## config.mk

```make
export PLATFORM = asap7
export DESIGN_NAME = inst_prefetch_buffer
export DESIGN_NICKNAME = d
export VERILOG_FILES = /design/src/rtl/inst_prefetch_buffer_pkg.sv /design/src/rtl/inst_fifo.sv /design/src/rtl/inst_prefetch_buffer.sv
export SDC_FILE = /design/constraint.sdc
export NUM_CORES = 1
export LEC_CHECK = 0
export ABC_CLOCK_PERIOD_IN_PS = 898
export BUFFER_PORTS_ARGS = -buffer_cell BUFx3_ASAP7_75t_R
export CAP_MARGIN = 20
export CORE_UTILIZATION = 40
export CORNER = BC
export CTS_CLUSTER_SIZE = 28
export DETAILED_ROUTE_END_ITERATION = 10
export PLACE_DENSITY = 0.62
export SYNTH_ARGS = -nofsm -noshare
export SYNTH_HDL_FRONTEND = slang
export SYNTH_SLANG_ARGS = --single-unit
```

## constraint.sdc

```tcl
# times in ps, capacitances in fF
create_clock -name CLK -period 898 [get_ports CLK]
set_input_delay 134.7 -clock CLK [delete_from_list [all_inputs] [get_ports CLK]]
set_output_delay 134.7 -clock CLK [all_outputs]
set_load 0.5 [all_outputs]
```

## src/rtl/inst_prefetch_buffer_pkg.sv

```systemverilog
// Shared types and constants for the instruction prefetch buffer.
package inst_prefetch_buffer_pkg;

  localparam int unsigned XLEN       = 32;
  localparam int unsigned FIFO_DEPTH = 4;

  localparam logic [XLEN-1:0] RESET_PC    = 32'h0000_0000;
  localparam logic [XLEN-1:0] INST_STRIDE = 32'd4;

  typedef enum logic [1:0] {
    IDLE = 2'd0,
    REQ  = 2'd1,
    DROP = 2'd2
  } fetch_state_e;

  typedef struct packed {
    logic [XLEN-1:0] opcode;
    logic [XLEN-1:0] next_addr;
  } fetch_entry_t;

endpackage

```

## src/rtl/inst_fifo.sv

```systemverilog
// Circular buffer of fetched {opcode, next-address} entries with flush.
module inst_fifo
  import inst_prefetch_buffer_pkg::*;
#(
  parameter int unsigned DEPTH = FIFO_DEPTH
) (
  input  logic                     clk_i,
  input  logic                     rst_i,
  input  logic                     flush_i,
  input  logic                     push_i,
  input  fetch_entry_t             din_i,
  input  logic                     pop_i,
  output fetch_entry_t             dout_o,
  output logic [$clog2(DEPTH):0]   count_o
);

  localparam int unsigned IDX_W = $clog2(DEPTH);
  localparam int unsigned PTR_W = IDX_W + 1;

  fetch_entry_t     mem_q [DEPTH];
  logic [PTR_W-1:0] wr_ptr_q;
  logic [PTR_W-1:0] rd_ptr_q;
  logic             full_c;
  logic             empty_c;
  logic             push_ok_c;
  logic             pop_ok_c;

  // Extra pointer bit separates full from empty when the indices match.
  assign full_c    = (wr_ptr_q[IDX_W] != rd_ptr_q[IDX_W]) &&
                     (wr_ptr_q[IDX_W-1:0] == rd_ptr_q[IDX_W-1:0]);
  assign empty_c   = (wr_ptr_q == rd_ptr_q);
  assign push_ok_c = push_i & ~full_c & ~flush_i;
  assign pop_ok_c  = pop_i & ~empty_c & ~flush_i;

  always_ff @(posedge clk_i or posedge rst_i) begin
    if (rst_i) begin
      wr_ptr_q <= '0;
      rd_ptr_q <= '0;
      for (int unsigned i = 0; i < DEPTH; i++) begin
        mem_q[i] <= '0;
      end
    end else if (flush_i) begin
      wr_ptr_q <= '0;
      rd_ptr_q <= '0;
    end else begin
      if (push_ok_c) begin
        mem_q[wr_ptr_q[IDX_W-1:0]] <= din_i;
        wr_ptr_q                   <= wr_ptr_q + PTR_W'(1);
      end
      if (pop_ok_c) begin
        rd_ptr_q <= rd_ptr_q + PTR_W'(1);
      end
    end
  end

  assign dout_o  = mem_q[rd_ptr_q[IDX_W-1:0]];
  assign count_o = wr_ptr_q - rd_ptr_q;

endmodule

```

## src/rtl/inst_prefetch_buffer.sv

```systemverilog
// Sequential instruction prefetcher: single-outstanding bus fetch into a FIFO,
// with redirect flushing queued entries and dropping any in-flight response.
module inst_prefetch_buffer
  import inst_prefetch_buffer_pkg::*;
#(
  parameter int unsigned     DEPTH      = FIFO_DEPTH,
  parameter logic [XLEN-1:0] RESET_ADDR = RESET_PC
) (
  input  logic                   CLK,
  input  logic                   Reset,
  input  logic                   redirect,
  input  logic [XLEN-1:0]        redirectAddress,
  output logic                   memReq,
  output logic [XLEN-1:0]        memAddress,
  input  logic                   memAck,
  input  logic [XLEN-1:0]        memData,
  output logic                   instValid,
  output logic [XLEN-1:0]        instOpCode,
  output logic [XLEN-1:0]        instNextAddress,
  input  logic                   instTake,
  output logic [$clog2(DEPTH):0] count
);

  localparam int unsigned CNT_W  = $clog2(DEPTH) + 1;
  localparam int unsigned CNTX_W = CNT_W + 1;
  localparam logic [CNTX_W-1:0] DEPTH_X = CNTX_W'(DEPTH);

  fetch_state_e     state_q, state_d;
  logic [XLEN-1:0]  fetch_pc_q, fetch_pc_d;
  logic [XLEN-1:0]  redir_pc_q, redir_pc_d;
  logic             mem_req_q;
  logic [XLEN-1:0]  pc_inc_c;
  logic             push_c;
  logic             pop_c;
  logic [CNT_W-1:0] fifo_count;
  logic [CNTX_W-1:0] cnt_after_pop_c;
  logic [CNTX_W-1:0] cnt_after_push_c;
  fetch_entry_t     entry_c;
  fetch_entry_t     head;

  assign pc_inc_c         = fetch_pc_q + INST_STRIDE;
  assign pop_c            = instTake & instValid & ~redirect;
  assign cnt_after_pop_c  = {1'b0, fifo_count} - CNTX_W'(pop_c);
  assign cnt_after_push_c = cnt_after_pop_c + CNTX_W'(1);
  assign entry_c          = '{opcode: memData, next_addr: pc_inc_c};

  // Next-state: a request is only launched when its entry already has room.
  always_comb begin
    state_d    = state_q;
    fetch_pc_d = fetch_pc_q;
    redir_pc_d = redir_pc_q;
    push_c     = 1'b0;
    case (state_q)
      IDLE: begin
        if (redirect) begin
          fetch_pc_d = redirectAddress;
        end else if (cnt_after_pop_c < DEPTH_X) begin
          state_d = REQ;
        end
      end
      REQ: begin
        if (memAck) begin
          if (redirect) begin
            fetch_pc_d = redirectAddress;
            state_d    = IDLE;
          end else begin
            push_c     = 1'b1;
            fetch_pc_d = pc_inc_c;
            if (cnt_after_push_c >= DEPTH_X) begin
              state_d = IDLE;
            end
          end
        end else if (redirect) begin
          redir_pc_d = redirectAddress;
          state_d    = DROP;
        end
      end
      DROP: begin
        if (redirect) begin
          redir_pc_d = redirectAddress;
        end
        if (memAck) begin
          fetch_pc_d = redirect ? redirectAddress : redir_pc_q;
          state_d    = IDLE;
        end
      end
      default: begin
        state_d = IDLE;
      end
    endcase
  end

  always_ff @(posedge CLK or posedge Reset) begin
    if (Reset) begin
      state_q    <= IDLE;
      fetch_pc_q <= RESET_ADDR;
      redir_pc_q <= RESET_ADDR;
      mem_req_q  <= 1'b0;
    end else begin
      state_q    <= state_d;
      fetch_pc_q <= fetch_pc_d;
      redir_pc_q <= redir_pc_d;
      mem_req_q  <= (state_d != IDLE);
    end
  end

  inst_fifo #(
    .DEPTH(DEPTH)
  ) u_fifo (
    .clk_i   (CLK),
    .rst_i   (Reset),
    .flush_i (redirect),
    .push_i  (push_c),
    .din_i   (entry_c),
    .pop_i   (pop_c),
    .dout_o  (head),
    .count_o (fifo_count)
  );

  assign memReq          = mem_req_q;
  assign memAddress      = fetch_pc_q;
  assign instValid       = (fifo_count != '0);
  assign instOpCode      = head.opcode;
  assign instNextAddress = head.next_addr;
  assign count           = fifo_count;

endmodule

```

## asap7_excerpts/config.mk

```make
# Some lines of asap7/config.mk
# The design's config.mk overrides what is set with ?=.
export DONT_USE_CELLS          = *x1p*_ASAP7* *xp*_ASAP7*
export DONT_USE_CELLS          += SDF* ICG*
export MIN_ROUTING_LAYER       ?= M2
export MIN_CLK_ROUTING_LAYER   ?= M4
export MAX_ROUTING_LAYER       ?= M7
```

## asap7_excerpts/tech.lef

```lef
# Some lines of asap7/lef/asap7_tech_1x_201209.lef
LAYER M1
  TYPE ROUTING ;
  DIRECTION VERTICAL ;
  PITCH 0.036 ;
  WIDTH 0.018 ;
END M1
LAYER M2
  TYPE ROUTING ;
  DIRECTION HORIZONTAL ;
  WIDTH 0.018 ;
  PITCH 0.045 0.036 ;
END M2
LAYER M3
  TYPE ROUTING ;
  DIRECTION VERTICAL ;
  PITCH 0.036 ;
  WIDTH 0.018 ;
END M3
LAYER M4
  TYPE ROUTING ;
  DIRECTION HORIZONTAL ;
  PITCH 0.048 ;
  WIDTH 0.024 ;
END M4
LAYER M5
  TYPE ROUTING ;
  DIRECTION VERTICAL ;
  PITCH 0.048 ;
  WIDTH 0.024 ;
END M5
LAYER M6
  TYPE ROUTING ;
  DIRECTION HORIZONTAL ;
  PITCH 0.064 ;
  WIDTH 0.032 ;
END M6
LAYER M7
  TYPE ROUTING ;
  DIRECTION VERTICAL ;
  PITCH 0.064 ;
  WIDTH 0.032 ;
  TYPE ROUTING ;
  DIRECTION VERTICAL ;
END M7
# Some lines of asap7/lef/asap7sc7p5t_28_R_1x_220121a.lef
SITE asap7sc7p5t
  CLASS CORE ;
  SIZE 0.054 BY 0.270 ;
END asap7sc7p5t
```

## asap7_excerpts/setRC.tcl

```tcl
# Some lines of asap7/setRC.tcl
# Resistance in kohm and capacitance in fF, per um of wire. Final timing uses extracted values instead.
set_layer_rc -layer M2 -resistance 4.62311E-02 -capacitance 1.84542E-01
set_layer_rc -layer M3 -resistance 3.63251E-02 -capacitance 1.53955E-01
set_layer_rc -layer M4 -resistance 2.03083E-02 -capacitance 1.89434E-01
set_layer_rc -layer M5 -resistance 1.93005E-02 -capacitance 1.71593E-01
set_layer_rc -layer M6 -resistance 1.18619E-02 -capacitance 1.76146E-01
set_layer_rc -layer M7 -resistance 1.25311E-02 -capacitance 1.47030E-01
set_wire_rc -signal -resistance 3.23151E-02 -capacitance 1.73323E-01
set_wire_rc -clock -resistance 5.13971E-02 -capacitance 1.44549E-01
```

## asap7_excerpts/cells.lib

```liberty
/* An excerpt, not the whole library; the values are those that the flow read. Cells: for some kinds
   of gate, the type with the most total area after synthesis (run 1). It also covers part of the
   worst setup path after layout (run 1). Delay tables are given for some arcs of that path, cut to
   the rows and columns near its slews and loads. Of an arc's conditions, only those that set its
   delay on the path are kept. All files have the units and conditions of the first. Other cells,
   attributes and tables are omitted. */
/* asap7/lib/NLDM/asap7sc7p5t_AO_RVT_FF_nldm_211120.lib.gz */
library (asap7sc7p5t_AO_RVT_FF_nldm_211120) {
  delay_model : table_lookup;
  capacitive_load_unit (1,ff);
  leakage_power_unit : "1pW";
  time_unit : "1ps";
  voltage_unit : "1V";
  nom_temperature : 0;
  nom_voltage : 0.77;
  operating_conditions (PVT_0P77V_0C) {
    process : 1;
    temperature : 0;
    voltage : 0.77;
  }
  cell (AO21x1_ASAP7_75t_R) {
    area : 0.08748;
    leakage_power () {
      value : 82.0151;
    }
    pin (Y) {
      direction : output;
      function : "(A1 * A2) + (B)";
    }
    pin (A1) {
      direction : input;
      capacitance : 0.620008;
    }
    pin (A2) {
      direction : input;
      capacitance : 0.634173;
    }
    pin (B) {
      direction : input;
      capacitance : 0.634463;
    }
  }
}
/* asap7/lib/NLDM/asap7sc7p5t_INVBUF_RVT_FF_nldm_220122.lib.gz */
library (asap7sc7p5t_INVBUF_RVT_FF_nldm_211120) {
  lu_table_template (delay_template_7x7_x1) {
    variable_1 : input_net_transition;
    variable_2 : total_output_net_capacitance;
  }
  cell (INVx2_ASAP7_75t_R) {
    area : 0.05832;
    pin (Y) {
      direction : output;
      function : "!A";
      timing () {
        related_pin : "A";
        timing_sense : negative_unate;
        timing_type : combinational;
        cell_fall (delay_template_7x7_x1) {
          index_1 ("80, 160, 320");
          index_2 ("23.04, 46.08, 92.16");
          values ( \
            "52.8341, 80.2448, 133.61", \
            "69.041, 104.484, 160.105", \
            "90.0868, 136.842, 207.862" \
          );
        }
      }
    }
    pin (A) {
      direction : input;
      capacitance : 1.32045;
    }
  }
}
/* asap7/lib/NLDM/asap7sc7p5t_OA_RVT_FF_nldm_211120.lib.gz */
library (asap7sc7p5t_OA_RVT_FF_nldm_211120) {
  cell (OA21x2_ASAP7_75t_R) {
    area : 0.10206;
    leakage_power () {
      value : 118.393;
    }
    pin (Y) {
      direction : output;
      function : "(A1 * B) + (A2 * B)";
    }
    pin (A1) {
      direction : input;
      capacitance : 0.618357;
    }
    pin (A2) {
      direction : input;
      capacitance : 0.64849;
    }
    pin (B) {
      direction : input;
      capacitance : 0.636321;
    }
  }
}
/* asap7/lib/NLDM/asap7sc7p5t_SIMPLE_RVT_FF_nldm_211120.lib.gz */
library (asap7sc7p5t_SIMPLE_RVT_FF_nldm_250407) {
  lu_table_template (delay_template_7x7) {
    variable_1 : input_net_transition;
    variable_2 : total_output_net_capacitance;
  }
  cell (AND2x2_ASAP7_75t_R) {
    area : 0.08748;
    pin (Y) {
      direction : output;
      function : "(A * B)";
      timing () {
        related_pin : "A";
        timing_sense : positive_unate;
        timing_type : combinational;
        cell_fall (delay_template_7x7) {
          index_1 ("40, 80");
          index_2 ("1.44, 2.88");
          values ( \
            "25.0816, 27.4386", \
            "32.54, 35.0937" \
          );
        }
      }
    }
    pin (A) {
      direction : input;
      capacitance : 0.565527;
    }
    pin (B) {
      direction : input;
      capacitance : 0.577011;
    }
  }
  cell (FAx1_ASAP7_75t_R) {
    area : 0.20412;
    pin (CON) {
      direction : output;
      function : "(!A * !B) + (!A * !CI) + (!B * !CI)";
      timing () {
        related_pin : "CI";
        timing_sense : negative_unate;
        timing_type : combinational;
        when : "(A * !B)";
        cell_fall (delay_template_7x7) {
          index_1 ("40, 80");
          index_2 ("0.72, 1.44, 2.88, 5.76");
          values ( \
            "19.2568, 23.4233, 30.4684, 42.4802", \
            "24.2047, 29.6151, 38.8998, 53.9053" \
          );
        }
      }
    }
    pin (SN) {
      direction : output;
      function : "(A * B * !CI) + (A * !B * CI) + (!A * B * CI) + (!A * !B * !CI)";
    }
    pin (A) {
      direction : input;
      capacitance : 2.04328;
    }
    pin (B) {
      direction : input;
      capacitance : 2.24198;
    }
    pin (CI) {
      direction : input;
      capacitance : 1.65129;
    }
  }
  cell (NAND2x1_ASAP7_75t_R) {
    area : 0.08748;
    cell_leakage_power : 73.0228;
    leakage_power () {
      value : 73.0228;
    }
    pin (Y) {
      direction : output;
      function : "(!A) + (!B)";
    }
    pin (A) {
      direction : input;
      capacitance : 1.07898;
    }
    pin (B) {
      direction : input;
      capacitance : 1.08055;
    }
  }
  cell (NOR2x1_ASAP7_75t_R) {
    area : 0.08748;
    cell_leakage_power : 45.8729;
    leakage_power () {
      value : 45.8729;
    }
    pin (Y) {
      direction : output;
      function : "(!A * !B)";
    }
    pin (A) {
      direction : input;
      capacitance : 1.08944;
    }
    pin (B) {
      direction : input;
      capacitance : 1.10419;
    }
  }
  cell (OR2x2_ASAP7_75t_R) {
    area : 0.08748;
    pin (Y) {
      direction : output;
      function : "(A) + (B)";
      timing () {
        related_pin : "B";
        timing_sense : positive_unate;
        timing_type : combinational;
        cell_fall (delay_template_7x7) {
          index_1 ("5, 10");
          index_2 ("1.44, 2.88");
          values ( \
            "16.225, 18.6723", \
            "17.7157, 20.1673" \
          );
        }
      }
    }
    pin (A) {
      direction : input;
      capacitance : 0.574119;
    }
    pin (B) {
      direction : input;
      capacitance : 0.572042;
    }
  }
}
/* asap7/lib/NLDM/asap7sc7p5t_SEQ_RVT_FF_nldm_220123.lib */
library (asap7sc7p5t_SEQ_RVT_FF_nldm_220123) {
  cell (DFFASRHQNx1_ASAP7_75t_R) {
    area : 0.37908;
    leakage_power () {
      value : 190.671;
    }
    pin (QN) {
      direction : output;
      function : "IQN";
    }
    pin (CLK) {
      direction : input;
      capacitance : 0.503152;
    }
    pin (D) {
      direction : input;
      capacitance : 0.623429;
    }
    pin (RESETN) {
      direction : input;
      capacitance : 0.802909;
    }
    pin (SETN) {
      direction : input;
      capacitance : 1.16446;
    }
    ff (IQN,IQNN) {
      clear : "!SETN";
      clocked_on : "CLK";
      next_state : "!D";
      preset : "!RESETN";
    }
  }
}
```

* Yosys cells after proc, flatten, opt, wreduce, memory -nomap -nowiden
Cells that the tools add are included.
Word-level totals: input port bits 69, bits in writable memories 0, latch bits 0, bits in registers 329, ROM bits 0, logic and storage cells 86, memories kept 0, output and inout port bits 101
Cells by class: $add $sub $neg 6, bitwise operators 11, equal/unequal tests 9, reduce and logical (&&, ||, !) cells 12, multiplexer cells 29, order comparisons 5, divide/modulo/power cells 0, $mul 0, shifts and indexed selects 0
Operators with widths (count):
- bitwise mux 256 bit | 1
- two-way mux 32 bit | 6
- two-way mux 64 bit | 3
- binary-select mux 64 bit (select 2 bit) | 1
- demux 64 bit (select 2 bit) | 1
- one-hot mux 32 bit (3 select lines) | 1
- one-hot mux 32 bit (2 select lines) | 1
- adder 32 x 3 -> 32 bit (second input constant) | 1
- two-way mux 2 bit | 7
- two-way mux 3 bit | 4
- != test 2 bit (second input constant) | 4
- nonzero test 2 bit | 4
- adder 3 x 1 -> 3 bit (second input constant) | 2
- bitwise AND 1 bit | 6
- greater-or-equal comparator 3 bit (second input constant) | 2
- NOT 2 -> 3 bit | 2
- one-hot mux 2 bit (3 select lines) | 1
- nonzero test 3 bit | 2
- adder 4 x 1 -> 4 bit (second input constant) | 1
- greater-or-equal comparator 4 x 3 -> 1 bit (second input constant) | 1
- less-than comparator 4 x 3 -> 1 bit (second input constant) | 1
- AND reduction 2 bit | 2
- AND reduction 4 bit | 1
- subtractor 3 x 1 -> 4 bit | 1
- other kinds (11) | 16

* Depth between registers and ports, before layout
Gate-level depths: netlist (run 1).
depth in word-level cells 12, mapped depth 11, depth with buffers taken out 8

* By module
Synthesis (run 1) repeated with hierarchy kept, for this count alone.
Unflattened totals: cells, all modules 2047, area, all modules 273.302 µm²
By module, submodules not included:
- inst_fifo | instances 1, cells each 1521, area each 203.231 µm², sequential area each 99.319 µm²
- inst_prefetch_buffer | instances 1, cells each 526, area each 70.071 µm², sequential area each 25.398 µm²

* Worst setup path before layout (run 1)
No wires, ideal clock.
kind input to register, from in redirect, to reg u_fifo.mem_q[124] in the netlist's numbering, arrival time 329.7 ps, cell stages on the path 9, slack 553.6 ps, path buffers 3, required time 883.3 ps, setup time 14.7 ps, cells stage by stage BUFx2 INVx1 AND4x1 AND3x1 BUFx2 NAND2x1 BUFx2 NAND2x1 OA21x2
Between the ends: cells in the longest elaborated chain, start to end 6, elaborated cells between the ends (all ways) 7, classes of those cells 3 x mux; 3 x bitwise; 1 x reduce/logical
RTL lines:
- start, declared | line inst_prefetch_buffer.sv:11 | input logic redirect,
- two-way mux 1 bit | line inst_prefetch_buffer.sv:63 | if (redirect) begin
- two-way mux 1 bit | line inst_prefetch_buffer.sv:62 | if (memAck) begin
- two-way mux 1 bit | line inst_prefetch_buffer.sv:53 | case (state_q)
- bitwise AND 1 bit (2 in series) | line inst_fifo.sv:32 | assign push_ok_c = push_i & ~full_c & ~flush_i;
- AND reduction 2 bit (no source line) (*)
- end signal, assigned by index | line inst_fifo.sv:47 | mem_q[wr_ptr_q[IDX_W-1:0]] <= din_i;
- end, declared | line inst_fifo.sv:20 | fetch_entry_t mem_q [DEPTH];
Every way passes the cells marked *; elsewhere a longest branch is shown, timed or not. A chain may end at the register's enable or synchronous reset.

* Worst setup path in the final report (run 1)
from reg u_fifo.rd_ptr_q[0], to out count[2]
Between the ends: cells in the longest elaborated chain, start to end 1
RTL lines:
- start, declared | line inst_fifo.sv:22 | logic [PTR_W-1:0] rd_ptr_q;
- start signal, assigned | line inst_fifo.sv:51 | rd_ptr_q <= rd_ptr_q + PTR_W'(1);
- subtractor 3 bit | line inst_fifo.sv:57 | assign count_o = wr_ptr_q - rd_ptr_q;
- end, declared | line inst_prefetch_buffer.sv:21 | output logic [$clog2(DEPTH):0] count
Every way passes these cells.

* The excerpt's cells in the synthesized netlist (run 1)
Cells by type:
- DFFASRHQNx1 | count 329, area 124.717 µm²
- AO21x1 | count 361, area 31.580 µm²
- OA21x2 | count 160, area 16.330 µm²
- NAND2x1 | count 168, area 14.697 µm²
- NOR2x1 | count 157, area 13.734 µm²
- AND2x2 | count 61, area 5.336 µm²
- OR2x2 | count 5, area 0.437 µm²
- FAx1 | count 1, area 0.204 µm²
- other types (26) | count 615, area 52.298 µm²
- total | count 1857, area 259.334 µm²

* Worst setup path after layout (run 1), arc by arc
Extracted parasitics: loads include the wires, and delays are computed at the effective capacitance, not at the whole load.
Start of the path: kind register to output, launch clock arrival 69.0 ps
Arc by arc:
- DFFASRHQNx1 | timing arc CLK->QN, edges rise->rise, input wire delay 0.0 ps, input slew 13.3 ps, load 21.43 fF, cell delay 98.0 ps, output arrival 167.0 ps
- BUFx3 | timing arc A->Y, edges rise->rise, input wire delay 9.2 ps, input slew 144.6 ps, load 42.15 fF, cell delay 59.6 ps, output arrival 235.8 ps
- INVx2 | timing arc A->Y, edges rise->fall, input wire delay 5.2 ps, input slew 98.9 ps, load 52.39 fF, cell delay 86.9 ps, output arrival 327.9 ps
- NAND2x1 | timing arc B->Y, edges fall->rise, input wire delay 9.4 ps, input slew 157.7 ps, load 2.98 fF, cell delay 42.4 ps, output arrival 379.7 ps
- FAx1 | timing arc CI->CON, edges rise->fall, input wire delay 0.1 ps, input slew 49.3 ps, load 2.10 fF, cell delay 28.3 ps, output arrival 408.1 ps
- AND2x2 | timing arc A->Y, edges fall->fall, input wire delay 0.1 ps, input slew 47.5 ps, load 1.50 fF, cell delay 26.5 ps, output arrival 434.7 ps
- OR2x2 | timing arc B->Y, edges fall->fall, input wire delay 0.1 ps, input slew 8.7 ps, load 2.19 fF, cell delay 18.5 ps, output arrival 453.3 ps
- BUFx3 | timing arc A->Y, edges fall->fall, input wire delay 0.1 ps, input slew 10.2 ps, load 1.07 fF, cell delay 13.4 ps, output arrival 466.8 ps
At the end point: arrival time 467.0 ps, required time 763.3 ps, slack 296.3 ps

==> results.tsv, run 1 <==
metric	value	unit
chipWidth	27.5	µm
viasPerCell	7.30	
tns	0	ps
grt_pass1_vias	16500	
post-place-cells	2460	
synth_area	259	µm²
ctsRootBufferMaster	BUFx8	
synthSimpleGateAreaFrac	0.160	
layout_commonest_cell	AO21x1	
grt_start_max_net_pins	135	
synth_adder_area_share	0.000787	
total_power	2.01	mW
slew-limit-headroom	0.0924	
cts.path.max_buffers	3	
die_h	27.5	µm
setup_violations	0	
wl_per_cell	2.37	µm
ys_warn_count	1	
cts_tree	built	
core-area	646	µm²
drv_slew	0	
post-place-ws	362	ps
crit_fanout	67	
cap_violations	0	
min_path_type	reg2reg	
min_delay_path_depth	1	
nets	2317	
r2r_cells	8	
synth_comb_area_leader	compound AO/OA/AOI/OAI gates	
track_usage	0.0925	
final_cell_mix	361 x AO21x1, 329 x DFFASRHQNx1, 329 x TIEHIx1, 205 x INVx1, 177 x BUFx3	
drt_wl_total	5.92	mm
grt-ovfl-total	0	
yosys-top-cells-area	DFFASRHQNx1 48%, AO21x1 12%, OA21x2 6.3%	
syn_inst	1857	
skew	8.98	ps
firstDrtPassIters	4	
rsz0062_at_grt	no	
num_vias	18200	
crit_slowest_cell	DFFASRHQNx1	
synth_top_area_share	0.481	
hpwlAfterDp	3.78	mm
grt_pass1_wl	9.15	mm
synth_cell_types	34	
hold_viol	0	
worst_ir_drop_vdd	1.97	mV
cts_hold_buf	0	
ys.flop_type	DFFASRHQNx1	
tightest_slew	290	ps
fin_ws	296	ps
area_growth	13.8	%
clk_pin_slew_worst_paths	14	ps
outcome	completed	
ctsResizeCount	0	
critPathCaptureType	output pin	
die-area	754	µm²
h-tree-depth	1	
holdPathEnd	u_fifo.mem_q[131]	
num_rows	94	
fin_cells	2495	
fin_crit	602	ps
cts_buffers	19	
final_layout_size_suffix_gt1_frac	0.253	
p_leak	153	nW
crit_chain	BUFx3 -> INVx2 -> NAND2x1 -> FAx1 -> AND2x2 -> OR2x2 -> BUFx3	
synth_compound_area_frac	0.264	
worstPathRequired	763	ps
post-route-period-util	0.670	
synth_seq_cells	329	
initial_core_util	0.402	
post-route-drc-count	0	
seq_area_frac_synth	0.481	
max_freq	1660	MHz
whs	39.9	ps
num_antenna_cells	0	
place_congestion	0.557	
cts_setup_buffers	0	
critPathLaunchType	flop	
cp_common_cell	BUFx3	
reg2reg_slack	406	ps
port_buffers	169	
worstReg2RegStart	state_q[0]	
worstHoldStart	u_fifo.mem_q[131]	
async_flop_share	1.00	
critPathMaxStageDelay	98	ps
clk_latency	71	ps
avgSynthCellArea	0.140	µm²
yosysTopAreaCell	DFFASRHQNx1	
crit_family	buffers and inverters	
worstPathArrival	467	ps
path_buf_inv	3	
ios	170	
rr_endpoint	u_fifo.mem_q[81]	
drt_iter0_drc	419	
critPathKind	reg2out	
synth_xor_area_frac	0.0187	
power.density	6820	mW/mm²
cts_sinks	329	
drtAntennaViolNets	0	
per-stage QoR:
step / area [µm²] / util
finish: 295 / 0.457
global route: 295 / 0.457
CTS: 295 / 0.456
detailed placement: 287 / 0.444
global placement: 286 / 0.444
floorplan: 274 / -
where the power goes:
part	internal (mW)	switching (mW)
Sequential	0.689	0.112
Clock	0.209	0.209
Combinational	0.448	0.345
synthesized netlist by cell type, types with 2 or more instances:
cell type / count
AND2x2: 61
AND3x1: 33
AO21x1: 361
AO221x1: 7
AO222x2: 12
AO22x1: 6
AOI21x1: 11
AOI22x1: 9
BUFx2: 142
BUFx6f: 2
DFFASRHQNx1: 329
INVx1: 207
NAND2x1: 168
NOR2x1: 157
OA211x2: 74
OA21x2: 160
OA222x2: 2
OA22x2: 3
OAI21x1: 6
OAI22x1: 25
OR2x2: 5
OR3x1: 23
OR4x1: 13
OR5x1: 4
XNOR2x1: 3
XNOR2x2: 24
XOR2x2: 3
metal layers:
layer / wire [µm] / global-route usage / vias up
M7: 0 / 0 / -
M6: 0 / 0 / 0
M5: 103 / 0.0116 / 0
M4: 558 / 0.0179 / 119
M3: 2880 / 0.188 / 1023
M2: 2380 / 0.235 / 10400
M1: - / - / 6627
registers in the layout (all words and copies together), names as in the netlist:
| signal | flops |
|---|---|
| u_fifo.mem_q | 256 |
| state_q | 2 |
| memReq | 1 |
| u_fifo.wr_ptr_q | 3 |
| u_fifo.rd_ptr_q | 3 |
| redir_pc_q | 32 |
| memAddress | 32 |
kinds of logic after synthesis:
logic type / Yosys count
AND/OR/NAND/NOR: 468
XOR/XNOR: 30
buffers and inverters: 351
adder cells (fa/ha/maj): 1
flip-flops: 329
AO/OA/AOI/OAI: 677
other: 1
final cells by class:
type / instances / area, µm²
flip-flops and latches: 329 / 125
well taps: 236 / 6.88
clock inverters: 10 / 1.44
inverters: 207 / 9.10
multi-input cells: 1176 / 115
repair buffers: 185 / 17.2
fillers: 3327 / 350
clock buffers: 23 / 6.37
tie cells: 329 / 14.4
worst reg2reg max path, stage delays in order, from the launching register on:
cell and delay (ps):
DFFASRHQNx1 40, BUFx3 38, INVx1 64, AND4x1 52, AND3x1 81, BUFx3 48
AND2x2 102, NOR2x1 39, AO21x1 20
worst max-delay path by stage:
stage | cells after the start | slack [ps] | start | to
final | 7 | 296 | u_fifo.rd_ptr_q[0] | count[2]
after global routing | 7 | 271 | u_fifo.rd_ptr_q[0] | count[2]
after CTS | 7 | 293 | u_fifo.rd_ptr_q[0] | count[2]
after detailed placement | 8 | 362 | redirect | u_fifo.mem_q[172]
after global placement | 8 | 367 | redirect | u_fifo.mem_q[168]
after floorplan | 1 | 134 | Reset | memAddress[0]
(Power assumes the default switching activity.)
==> run 2: changes to the inputs <==
Settings changed: ABC_CLOCK_PERIOD_IN_PS 898 to 586.
Clock period 898 ps to 586 ps, I/O delays scaled along.
==> results.tsv, run 2 (synthesis gave the netlist of run 1 again) <==
metric	value	unit
outcome	finished with violations	
violations	max-slew violations	
cts_buffers	20	
total_power	3.15	mW
power.density	10600	mW/mm²
num_vias	18500	
fin_cells	2511	
drv_slew	74	
postPlaceCellArea	288	µm²
p_leak	155	nW
die_h	27.5	µm
setup_violations	0	
largest_register_ffs	256	
grt-ovfl-total	0	
cts_sinks	329	
post-place-ws	146	ps
route.m4.wl	586	µm
initial_core_util	0.402	
worstReg2RegStart	state_q[1]	
r2r_cells	5	
num_antenna_cells	0	
critPathKind	reg2out	
grt_pass1_vias	16700	
fin_util	0.460	
clk_pin_slew_worst_paths	16	ps
ctsRootBufferMaster	BUFx8	
worstPathArrival	361	ps
area_growth	14.6	%
drt_iter0_drc	463	
post-route-period-util	0.766	
rsz0062_at_grt	no	
worst_ir_drop_vdd	3.92	mV
grt_pass1_wl	9.29	mm
viasPerCell	7.35	
num_rows	94	
clk_latency	70	ps
fin_ws	137	ps
top_register	u_fifo.mem_q	
dr_wl_m3	2.92	mm
nets	2332	
path_buf_inv	2	
chipWidth	27.5	µm
hold_viol	0	
fin_area	297	µm²
die-area	754	µm²
place_congestion	0.560	
core-area	646	µm²
drt-m2-wl	2.40	mm
firstDrtPassIters	4	
h-tree-depth	1	
cap_violations	0	
crit_fanout	123	
crit_chain	BUFx6f -> OA211x2 -> AO21x1 -> BUFx3	
post-route-drc-count	0	
cts_hold_buf	0	
drtAntennaViolNets	0	
ios	170	
ctsResizeCount	0	
track_usage	0.0938	
final_cell_mix	361 x AO21x1, 329 x DFFASRHQNx1, 329 x TIEHIx1, 205 x INVx1, 189 x BUFx3	
post-place-cells	2475	
tightest_slew	351	ps
skew	7.25	ps
top_layer	M5	
drt_wl_total	6.02	mm
layout_commonest_cell	AO21x1	
hpwlAfterDp	3.89	mm
whs	26.1	ps
rr_endpoint	u_fifo.mem_q[152]	
crit_slowest_cell	OA211x2	
max_freq	2230	MHz
final_layout_size_suffix_gt1_frac	0.258	
grt_start_max_net_pins	137	
critPathMaxStageDelay	71	ps
slew-limit-headroom	-0.0954	
cts.path.max_buffers	3	
reg2reg_slack	185	ps
critPathCaptureType	output pin	
fin_crit	449	ps
crit_family	compound AO/OA/AOI/OAI gates	
critPathLaunchType	flop	
cts_tree	built	
port_buffers	169	
wl_per_cell	2.40	µm
worstPathRequired	498	ps
min_path_type	in2async	
tns	0	ps
cts_setup_buffers	0	
-- run 2: changes by cell type in the layout (fill, tap and decap cells not counted) --
cell	before	now
BUFx12	2	5
BUFx3	177	189
BUFx6f	5	9
BUFx8	4	6
CKINVDCx6p67	2	0
CKINVDCx8	0	1
INVx3	4	2
INVx4	2	1
INVx5	2	1
INVx6	0	1
INVx8	1	0
-- run 2: layer usage --
metal | track usage | vias up
M6 | 0 | 0
M1 | - | 6658
M5 | 0.0138 | 0
M3 | 0.188 | 1115
M7 | 0 | -
M4 | 0.0181 | 133
M2 | 0.239 | 10600
-- run 2: power breakdown --
group | internal (mW) | switching [mW] | total [mW]
clock network | 0.392 | 0.316 | 0.708
registers | 1.06 | 0.169 | 1.23
logic | 0.684 | 0.529 | 1.21
total | 2.13 | 1.01 | 3.15
-- run 2: worst register-to-register path, stage delays in order (launching register included) --
cell and delay (ps):
DFFASRHQNx1 93, AND4x1 58, AND3x1 77, AND2x2 98
NOR2x1 47, AO21x1 20
-- run 2: cell type report --
type / instances / area, µm²
inverters: 207 / 9.14
repair buffers: 199 / 18.2
clock inverters: 5 / 0.656
fillers: 3320 / 348
multi-input cells: 1176 / 115
clock buffers: 30 / 8.06
tie cells: 329 / 14.4
well taps: 236 / 6.88
flip-flops and latches: 329 / 125
-- run 2: worst max path at each step --
stage	cells after the start	to	slack, ps	startpoint
after floorplan	1	memAddress[0]	187	Reset
after global placement	7	u_fifo.mem_q[155]	153	redirect
after detailed placement	7	u_fifo.mem_q[152]	146	redirect
after CTS	7	count[2]	152	u_fifo.wr_ptr_q[1]
after global routing	7	count[2]	142	u_fifo.wr_ptr_q[1]
final	4	instNextAddress[24]	137	u_fifo.rd_ptr_q[1]
==> run 3: changes to the inputs <==
Settings changed: ABC_CLOCK_PERIOD_IN_PS 586 to 375, PLACE_DENSITY 0.62 to 0.64.
Clock period 586 ps to 375 ps, I/O delays scaled along.
==> results.tsv, run 3 (synthesis gave the netlist of run 1 again) <==
metric	value	unit
grt_start_max_net_pins	260	
rr_endpoint	u_fifo.mem_q[103]	
outcome	completed	
worstPathRequired	319	ps
rsz0062_at_grt	no	
reg2reg_slack	47	ps
ctsRootBufferMaster	BUFx8	
post-route-drc-count	0	
clk_latency	72	ps
initial_core_util	0.402	
power.density	16200	mW/mm²
viasPerCell	7.37	
critPathCaptureType	output pin	
cap_violations	0	
fin_crit	366	ps
port_buffers	169	
wl_per_cell	2.37	µm
worstHoldStart	memData[3]	
largest_register_ffs	256	
min_path_type	in2reg	
critPathMaxStageDelay	52	ps
max_freq	2730	MHz
hpwlAfterDp	3.98	mm
tns	0	ps
clk_pin_slew_worst_paths	17	ps
cts_sinks	329	
path_buf_inv	3	
post-place-ws	47.1	ps
top_register	u_fifo.mem_q	
holdPathEnd	u_fifo.mem_q[35]	
num_antenna_cells	0	
drv_slew	0	
nets	2414	
grt_pass1_wl	9.45	mm
post-place-cells	2491	
layout_commonest_cell	AO21x1	
place_congestion	0.568	
die-area	754	µm²
cp_common_cell	BUFx24	
ios	170	
final_layout_size_suffix_gt1_frac	0.287	
critPathKind	reg2out	
regArea	125	µm²
whs	3.44	ps
worst_ir_drop_vdd	5.85	mV
grt-ovfl-total	0	
cts.path.max_buffers	3	
hold_viol	0	
p_leak	164	nW
crit_family	buffers and inverters	
drtAntennaViolNets	0	
r2r_cells	8	
skew	8.84	ps
total_power	4.95	mW
crit_fanout	56	
num_rows	94	
grt_pass1_vias	17000	
worstReg2RegStart	u_fifo.rd_ptr_q[1]	
multi_input_area	115	µm²
track_usage	0.0952	
tightest_slew	261	ps
num_vias	19100	
firstDrtPassIters	4	
final_cell_mix	361 x AO21x1, 329 x DFFASRHQNx1, 329 x TIEHIx1, 204 x INVx1, 200 x BUFx3	
core-area	646	µm²
crit_slowest_cell	DFFASRHQNx1	
fin_ws	8.95	ps
crit_chain	BUFx24 -> BUFx24 -> OA211x2 -> AO21x1 -> BUFx3	
chipWidth	27.5	µm
critPathLaunchType	flop	
die_h	27.5	µm
fill_cells	3236	
cts_buffers	20	
drt_wl_total	6.15	mm
drt_iter0_drc	471	
post-route-period-util	0.976	
area_growth	17.8	%
cts_tree	built	
slew-limit-headroom	0.186	
worstPathArrival	310	ps
min_delay_path_depth	2	
setup_violations	0	
fin_cells	2594	
h-tree-depth	1	
==> run 3: where the power goes <==
part / total (mW) / leakage (nW) / switching, mW / internal (mW)
combinational: 1.94 / 117 / 0.845 / 1.09
clock: 1.10 / 8.29 / 0.508 / 0.591
sequential: 1.91 / 38.9 / 0.264 / 1.65
==> run 3: what timing repair did <==
action | in CTS | in global routing
setup endpoints to repair | 1 | 39
gates resized for setup | 1 | 8
pin swaps | 0 | 18
hold buffers | 59 | 3
setup buffers | 0 | 1
hold endpoints to repair | 132 | 3
gates cloned | 0 | 2
==> run 3: final cells by class <==
type                    count  share of cell area
clock inverters             8             0.00391
repair buffers            281              0.0851
flip-flops and latches    329               0.408
tie cells                 329              0.0471
clock buffers              28              0.0251
well taps                 236              0.0225
inverters                 207              0.0300
multi-input cells        1176               0.378
==> run 3: per-layer routing <==
layer / global-route usage / wire length (µm)
M2: 0.241 / 2410
M3: 0.192 / 2990
M4: 0.0200 / 638
M5: 0.0131 / 113
M6: 0 / 0
M7: 0 / 0
==> run 3: worst max-delay path by stage <==
stage / end / cells after the start / start
2_1_floorplan: memAddress[0] / 1 / Reset
3_3_place_gp: u_fifo.mem_q[122] / 8 / redirect
3_5_place_dp: u_fifo.mem_q[122] / 8 / redirect
4_1_cts: count[2] / 6 / u_fifo.wr_ptr_q[1]
5_1_grt: count[2] / 6 / u_fifo.wr_ptr_q[1]
6_report: instOpCode[9] / 5 / u_fifo.rd_ptr_q[1]
==> run 3: through the flow <==
stage | utilization | area [µm²]
final | 0.473 | 305
after global routing | 0.473 | 305
after CTS | 0.470 | 303
after detailed placement | 0.449 | 290
after global placement | 0.449 | 290
after floorplan | - | 274
